<file path="src/rtl/bcd_conv_scheduler.sv">
// bcd_conv_scheduler: round-robin sharing of one unsigned_to_bcd converter among N_CH requesters
module bcd_conv_scheduler #(
    parameter int N_CH    = 3,
    parameter int TIMEOUT = 255
) (
    input  logic                 i_clk,
    input  logic                 i_rst_n,
    input  logic [N_CH-1:0]      i_req,
    input  logic [32*N_CH-1:0]   i_value,
    output logic                 o_conv_trigger,
    output logic [31:0]          o_conv_in,
    input  logic                 i_conv_idle,
    input  logic [31:0]          i_conv_bcd,
    output logic [32*N_CH-1:0]   o_bcd_out,
    output logic [N_CH-1:0]      o_valid,
    output logic                 o_done,
    output logic [2:0]           o_done_ch,
    output logic                 o_error,
    output logic                 o_busy
);
    localparam logic [2:0] S_SELECT    = 3'd0;
    localparam logic [2:0] S_ISSUE     = 3'd1;
    localparam logic [2:0] S_WAIT_BUSY = 3'd2;
    localparam logic [2:0] S_WAIT_DONE = 3'd3;
    localparam logic [2:0] S_STORE     = 3'd4;
    localparam logic [2:0] S_ABORT     = 3'd5;

    logic [2:0]          r_state, w_next;
    logic [2:0]          r_ptr, r_cur;
    logic [N_CH-1:0]     r_pending, w_clr, w_rot;
    logic [15:0]         r_wd;
    logic                r_wb, r_trig, r_done, r_error, r_busy;
    logic [31:0]         r_conv_in, w_sel;
    logic [32*N_CH-1:0]  r_bcd;
    logic [N_CH-1:0]     r_valid;
    logic                w_found, w_end;
    logic [2:0]          w_off, w_grant;
    logic [3:0]          w_sum;

    // pending rotated so bit 0 is the channel at ptr; lowest set bit wins
    always_comb begin
        w_rot   = N_CH'({r_pending, r_pending} >> r_ptr);
        w_found = 1'b0;
        w_off   = 3'd0;
        for (int k = N_CH - 1; k >= 0; k--) begin
            if (w_rot[k]) begin
                w_found = 1'b1;
                w_off   = 3'(k);
            end
        end
        w_sum   = {1'b0, r_ptr} + {1'b0, w_off};
        w_grant = (w_sum >= 4'(N_CH)) ? 3'(w_sum - 4'(N_CH)) : w_sum[2:0];
        w_sel   = 32'd0;
        for (int k = 0; k < N_CH; k++) begin
            if (w_grant == 3'(k)) w_sel = i_value[32*k +: 32];
        end
    end

    always_comb begin
        w_next = S_SELECT;
        case (r_state)
            S_SELECT:    w_next = (w_found && i_conv_idle) ? S_ISSUE : S_SELECT;
            S_ISSUE:     w_next = S_WAIT_BUSY;
            S_WAIT_BUSY: w_next = !i_conv_idle ? S_WAIT_DONE : (r_wb ? S_STORE : S_WAIT_BUSY);
            S_WAIT_DONE: w_next = i_conv_idle ? S_STORE :
                                  (r_wd == 16'(TIMEOUT - 1) ? S_ABORT : S_WAIT_DONE);
            default:     w_next = S_SELECT;
        endcase
    end

    assign w_end = (r_state == S_STORE) || (r_state == S_ABORT);
    assign w_clr = w_end ? (N_CH'(1) << r_cur) : '0;

    always_ff @(posedge i_clk or negedge i_rst_n) begin
        if (!i_rst_n) begin
            r_state   <= S_SELECT;
            r_ptr     <= 3'd0;
            r_cur     <= 3'd0;
            r_pending <= '0;
            r_wd      <= 16'd0;
            r_wb      <= 1'b0;
            r_trig    <= 1'b0;
            r_conv_in <= 32'd0;
            r_bcd     <= '0;
            r_valid   <= '0;
            r_done    <= 1'b0;
            r_error   <= 1'b0;
            r_busy    <= 1'b0;
        end else begin
            r_state   <= w_next;
            r_pending <= (r_pending & ~w_clr) | i_req;
            r_wb      <= r_state == S_WAIT_BUSY;
            r_wd      <= (r_state == S_WAIT_DONE) ? r_wd + 16'd1 : 16'd0;
            r_trig    <= w_next == S_ISSUE;
            r_done    <= w_next == S_STORE;
            r_error   <= w_next == S_ABORT;
            r_busy    <= w_next != S_SELECT;
            if (r_state == S_SELECT && w_next == S_ISSUE) begin
                r_conv_in <= w_sel;
                r_cur     <= w_grant;
            end
            if (w_end) r_ptr <= (r_cur == 3'(N_CH - 1)) ? 3'd0 : r_cur + 3'd1;
            // result lands together with the done pulse
            if (w_next == S_STORE) r_valid <= r_valid | (N_CH'(1) << r_cur);
            for (int k = 0; k < N_CH; k++) begin
                if (w_next == S_STORE && r_cur == 3'(k)) r_bcd[32*k +: 32] <= i_conv_bcd;
            end
        end
    end

    assign o_conv_trigger = r_trig;
    assign o_conv_in      = r_conv_in;
    assign o_bcd_out      = r_bcd;
    assign o_valid        = r_valid;
    assign o_done         = r_done;
    assign o_done_ch      = r_cur;
    assign o_error        = r_error;
    assign o_busy         = r_busy;
endmodule

</file>
<file path="config.mk">
export PLATFORM = asap7
export DESIGN_NAME = bcd_conv_scheduler
export DESIGN_NICKNAME = d
export VERILOG_FILES = /design/src/rtl/bcd_conv_scheduler.sv
export SDC_FILE = /design/constraint.sdc
export NUM_CORES = 1
export LEC_CHECK = 0
export BUFFER_PORTS_ARGS = -buffer_cell BUFx4_ASAP7_75t_R
export CORE_MARGIN = 1
export CORE_UTILIZATION = 40
export CORNER = BC
export CTS_CLUSTER_SIZE = 16
export DETAILED_ROUTE_END_ITERATION = 6
export GPL_ROUTABILITY_DRIVEN = 0
export PLACE_DENSITY = 0.65
export SETUP_SLACK_MARGIN = 10.0
export SLEW_MARGIN = 0
export SYNTH_ARGS = -nofsm -noshare
export SYNTH_HDL_FRONTEND = slang
export SYNTH_SLANG_ARGS = --single-unit
</file>
<file path="constraint.sdc">
# times in ps, capacitances in fF
create_clock -name i_clk -period 380 [get_ports i_clk]
set_input_delay 0 -clock i_clk [delete_from_list [all_inputs] [get_ports i_clk]]
set_output_delay 0 -clock i_clk [all_outputs]
set_load 1 [all_outputs]
</file>
# Yosys cells after proc, flatten, opt, wreduce, memory -nomap -nowiden
# Index checks and enable logic that the tools add are counted.
dict set report classes {
  add_sub_neg 4
  magnitude_cmp 1
  n_eq_ne 13
  n_shift 2
  muxes 19
  bitwise_logic 4
  reduce_logical 10
}
# operator n
set op_table {}
lappend op_table {{$mux 32} 3}
lappend op_table {{$mux 3} 9}
lappend op_table {{$add 16x1->16 const B} 1}
lappend op_table {{$eq 16x8->1 const B} 1}
lappend op_table {{$mux 16} 1}
lappend op_table {{$eq 3x1->1 const B} 4}
lappend op_table {{$eq 3x2->1 const B} 4}
lappend op_table {{$eq 3x3->1 const B} 4}
lappend op_table {{$pmux 3 s4} 1}
lappend op_table {{$logic_not 3->1} 3}
lappend op_table {{$or 3x3->3} 2}
lappend op_table {{$shr 6x3->3} 1}
lappend op_table {{$logic_and 1x1->1} 5}
lappend op_table {{$add 3x3->4} 1}
lappend op_table {{$ge 4x2->1 const B} 1}
lappend op_table {{$mux 1} 4}
lappend op_table {{$add 3x1->3 const B} 1}
lappend op_table {{$and 3x3->3} 1}
lappend op_table {{$not 3->3} 1}
lappend op_table {{$reduce_bool 3->1} 1}
lappend op_table {{$shl 1x3->3 const A} 1}
lappend op_table {{$sub 3x2->3 const B} 1}
lappend op_table {{$mux 2} 1}
lappend op_table {{$logic_or 1x1->1} 1}
dict set report word_totals {
  regBits 164
  inputBits 134
  output_inout_bits 138
  word_cells 68
}

# Depth between registers and ports, before layout
dict set report depth {
  word_depth 11
  mapped_depth 14
}

# Worst setup path before layout
# Ideal clock, no wire load.
dict set report synth_path {
  kind {reg2reg}
  start {register r_ptr[1]}
  end {register r_conv_in[31], in the netlist o_conv_in[31]}
  arrival_time_ps 314.5
  required_ps 365.3
  path_slack_ps 50.7
  path_stages_with_launch 12
  path_buffers 2
  synth_period_minus_slack_ps 329.3
  path_cell_list {DFFASRHQNx1 > BUFx2 > AND2x2 > AO32x1 > NAND2x1 > AO21x1 > FAx1 > NOR2x1 > AO32x1 > BUFx3 > AND2x2 > OA31x2}
}
dict set report synth_between {
  elab_chain_len 11
  elab_cells_between_ends 22
}
# element line
set synth_lines {}
lappend synth_lines {{from (decl)} 29} ;# logic [2:0] r_ptr, r_cur;
lappend synth_lines {{from (signal assigned)} 102} ;# if (w_end) r_ptr <= (r_cur == 3'(N_CH - 1)) ? 3'd0 : r_cur + 3'd1;
lappend synth_lines {{$shr 6x3->3} 42} ;# w_rot = N_CH'({r_pending, r_pending} >> r_ptr);
lappend synth_lines {{$mux 2} 46} ;# if (w_rot[k]) begin
lappend synth_lines {{$mux 3 (2 in a row)} 46}
lappend synth_lines {{$add 3x3->4} 51} ;# w_sum = {1'b0, r_ptr} + {1'b0, w_off};
lappend synth_lines {{$ge 4x2->1 / $sub 3x2->3 (equally long branches)} 52} ;# w_grant = (w_sum >= 4'(N_CH)) ? 3'(w_sum - 4'(N_CH)) : w_sum[2:0];
lappend synth_lines {{$mux 3} 52}
lappend synth_lines {{$logic_not 3->1} 55} ;# if (w_grant == 3'(k)) w_sel = i_value[32*k +: 32];
lappend synth_lines {{$mux 32 (3 in a row)} 55}
lappend synth_lines {{to (signal assigned)} 99} ;# r_conv_in <= w_sel;
lappend synth_lines {{to (decl)} 33} ;# logic [31:0] r_conv_in, w_sel;
# Several ways; a longest one is shown, not always the timed one.
# A chain may end at the register's enable or synchronous reset.

# Worst setup path after layout
dict set report layout_path {
  start {register r_ptr[0]}
  end {register r_conv_in[2], in the netlist o_conv_in[2]}
}
# Same word-level chain as after synthesis.

==> impl_metrics.toml <==
[timing]
hold_viol = 1
fin_crit_sh = 0.949
hold-worst-slack_ps = -0.836
max_freq_ghz = 2.77
setup_violations = 0
drv_slew = 0
rsz0062_at_grt = "false"
layout_setup_ws_ps = 19.3
skew_ps = 4.05
period_needed_ps = 361
maxSlewHeadroom = 0.426
tightest_slew_ps = 184
finalSetupTns_ps = 0

[critical_path]
setup.worst_path.class = "reg -> reg"
arrival_ps = 409
startpoint_type = "flip-flop"
required_ps = 429
cp_max_fo = 17
crit_path_end_kind = "flip-flop"

[yosys]
synth-seq-cells = 164
synth_top_flop_cell = "DFFASRHQNx1"
synth_cell_types = 30
synth_area_leaders = "DFFASRHQNx1 (52%), AO21x1 (13%), INVx1 (5.7%), NOR2x1 (4.8%), AND3x1 (4.0%)"
yosys_warnings = 1
seq_area_frac_synth = 0.518
synthArstFlopShare = 1.00
syn_area_per_cell_um2 = 0.137
yosysTopAreaCell = "DFFASRHQNx1"
synth_top_cell_area_share = 0.518
synthCells = 879
syn-cell-area_um2 = 120

[place]
dpl.cell_count = 1402
dp_hpwl_um = 2180
dp_slack_ps = 31.1
port_buffers = 271

[routing]
wl_per_cell_um = 1.88
num_vias = 11700
drcViolationCount = 0
drt_iter0_drc = 307
route.m4.wl_um = 422
vias_per_cell = 6.18
route.layer.m2.wl_um = 1170
routed_wl_um = 3540
top_layer = "M5"
route.m3.wl_um = 1790
detail-route-antenna-nets = 0
firstDrtPassIters = 4

[final_layout]
diodes = 0
stdcell_count = 1886
drive_above_1_share = 0.499
final_cell_mix = "BUFx2 (452), BUFx4 (272), AO21x1 (178)"
nets = 1882
final_common_cell = "BUFx2"
area_growth_pct = 62.7

[grt]
overflow = 0
grt_pass1_wl_um = 4960
grt_pass1_vias = 10200
grt.total_usage = 0.103
grt_max_degree = 67

[clocking]
clk_latency_ps = 63
cts.clk_slew.worst_paths_ps = 14
cts_buffers = 17
clk_path_buf_depth = 2
htreeDepth = 4
cts_tree = "done"
root_buffer = "BUFx4"
cts_sinks = 164

[floorplanning]
dieWidth_um = 19.3
num_io_pins = 272
floorplan.initialDensity = 0.409
die_h_um = 19.3
core_um2 = 294
fp.dieArea_um2 = 374
rows = 63

[min_path]
hold_path.class = "in -> async"

[run]
drv_cap = 0

[outcome]
violations = "negative hold slack"
outcome = "complete, but fails checks"

[pwr]
power.density_nw_per_um2 = 21700
ir_drop_v = 0.00739
leakagePower_nw = 102
==> power by group <==
group / internal [mW] / switching, mW / total (mW) / leakage, nW
sequential: 1.05 / 0.169 / 1.22 / 18.9
clock: 0.331 / 0.275 / 0.606 / 4.84
combinational: 1.42 / 0.990 / 2.41 / 78.5
==> synth_stat cells (3+ instances only) <==
cell,instances
OA21x2,35
AND4x1,12
AND3x1,55
OR2x2,4
AO21x1,178
AND2x2,16
DFFASRHQNx1,164
OR3x1,47
OA211x2,36
BUFx2,54
NAND2x1,19
AOI21x1,3
BUFx3,5
NOR2x1,66
XOR2x2,4
AO32x1,3
OAI21x1,4
OR4x1,6
INVx1,157
==> kinds of logic (layout without fill, tap and decap cells) <==
group / Yosys count / after routing / synth area share
compound gates: 264 / 264 / 0.211
xor+xnor: 5 / 5 / 0.00668
fa+ha+maj: 1 / 1 / 0.00170
buf+inv: 217 / 935 / 0.0941
flops: 164 / 164 / 0.518
other cells: 1 / 164 / 0.000364
simple gates: 227 / 227 / 0.168
==> path summary, 6_finish.rpt <==
path / from / endpoint / slack (ps) / cells after the start
setup / recovery: r_ptr[0] / o_conv_in[2] / 19 / 13
hold / removal: i_rst_n / r_ptr[2] / -0.8 / 5
setup reg to reg: r_ptr[0] / o_conv_in[2] / 19 / 13
hold reg to reg: o_valid[0] / o_valid[0] / 46 / 2
max in group asynchronous: i_rst_n / o_bcd_out[69] / 311 / 5
min in group i_clk: i_value[88] / o_conv_in[24] / 3 / 5
==> registers in the layout, summed over array words and instances, names as in the netlist, 3 cells and up <==
register   flops
r_state        3
o_bcd_out     96
o_done_ch      3
o_valid        3
r_ptr          3
o_conv_in     32
r_pending      3
r_wd          16
==> metrics by stage <==
step	area, µm²	total power, mW	utilization
final	195	4.24	0.665
after CTS	183	4.07	0.624
after detailed placement	157	3.25	0.533
after global placement	157	3.24	0.533
after floorplan	127	2.55	-
after global routing	195	4.37	0.665
==> routing by layer <==
layer	vias up	track usage
M7	-	0
M6	0	0
M5	0	0.0304
M4	187	0.0384
M3	844	0.209
M2	6171	0.231
M1	4454	-
==> worst max-delay path: stages (launching register included) <==
cell and delay, ps:
DFFASRHQNx1 53, INVx1 29, AND2x2 24, OR4x1 26, AO21x1 19, FAx1 17
INVx1 13, AND2x2 19, NOR2x1 15, AO32x1 47, BUFx6f 25, AO21x1 18
BUFx2 14, OA211x2 18
==> cell type report <==
cell class              instances  area, µm²
fillers                      1429       98.5
repair buffers                745       63.0
flip-flops and latches        164       62.2
multi-input cells             497       46.6
tie cells                     164       7.17
inverters                     158       6.93
clock buffers                  22       4.26
well taps                     126       3.67
clock inverters                10       1.68
==> what timing repair did <==
item,CTS,global route
gates resized for setup,0,0
setup buffers,0,1
setup endpoints to repair,0,24
hold endpoints to repair,191,35
hold buffers,288,163
Power figures use the tool's default switching activity.
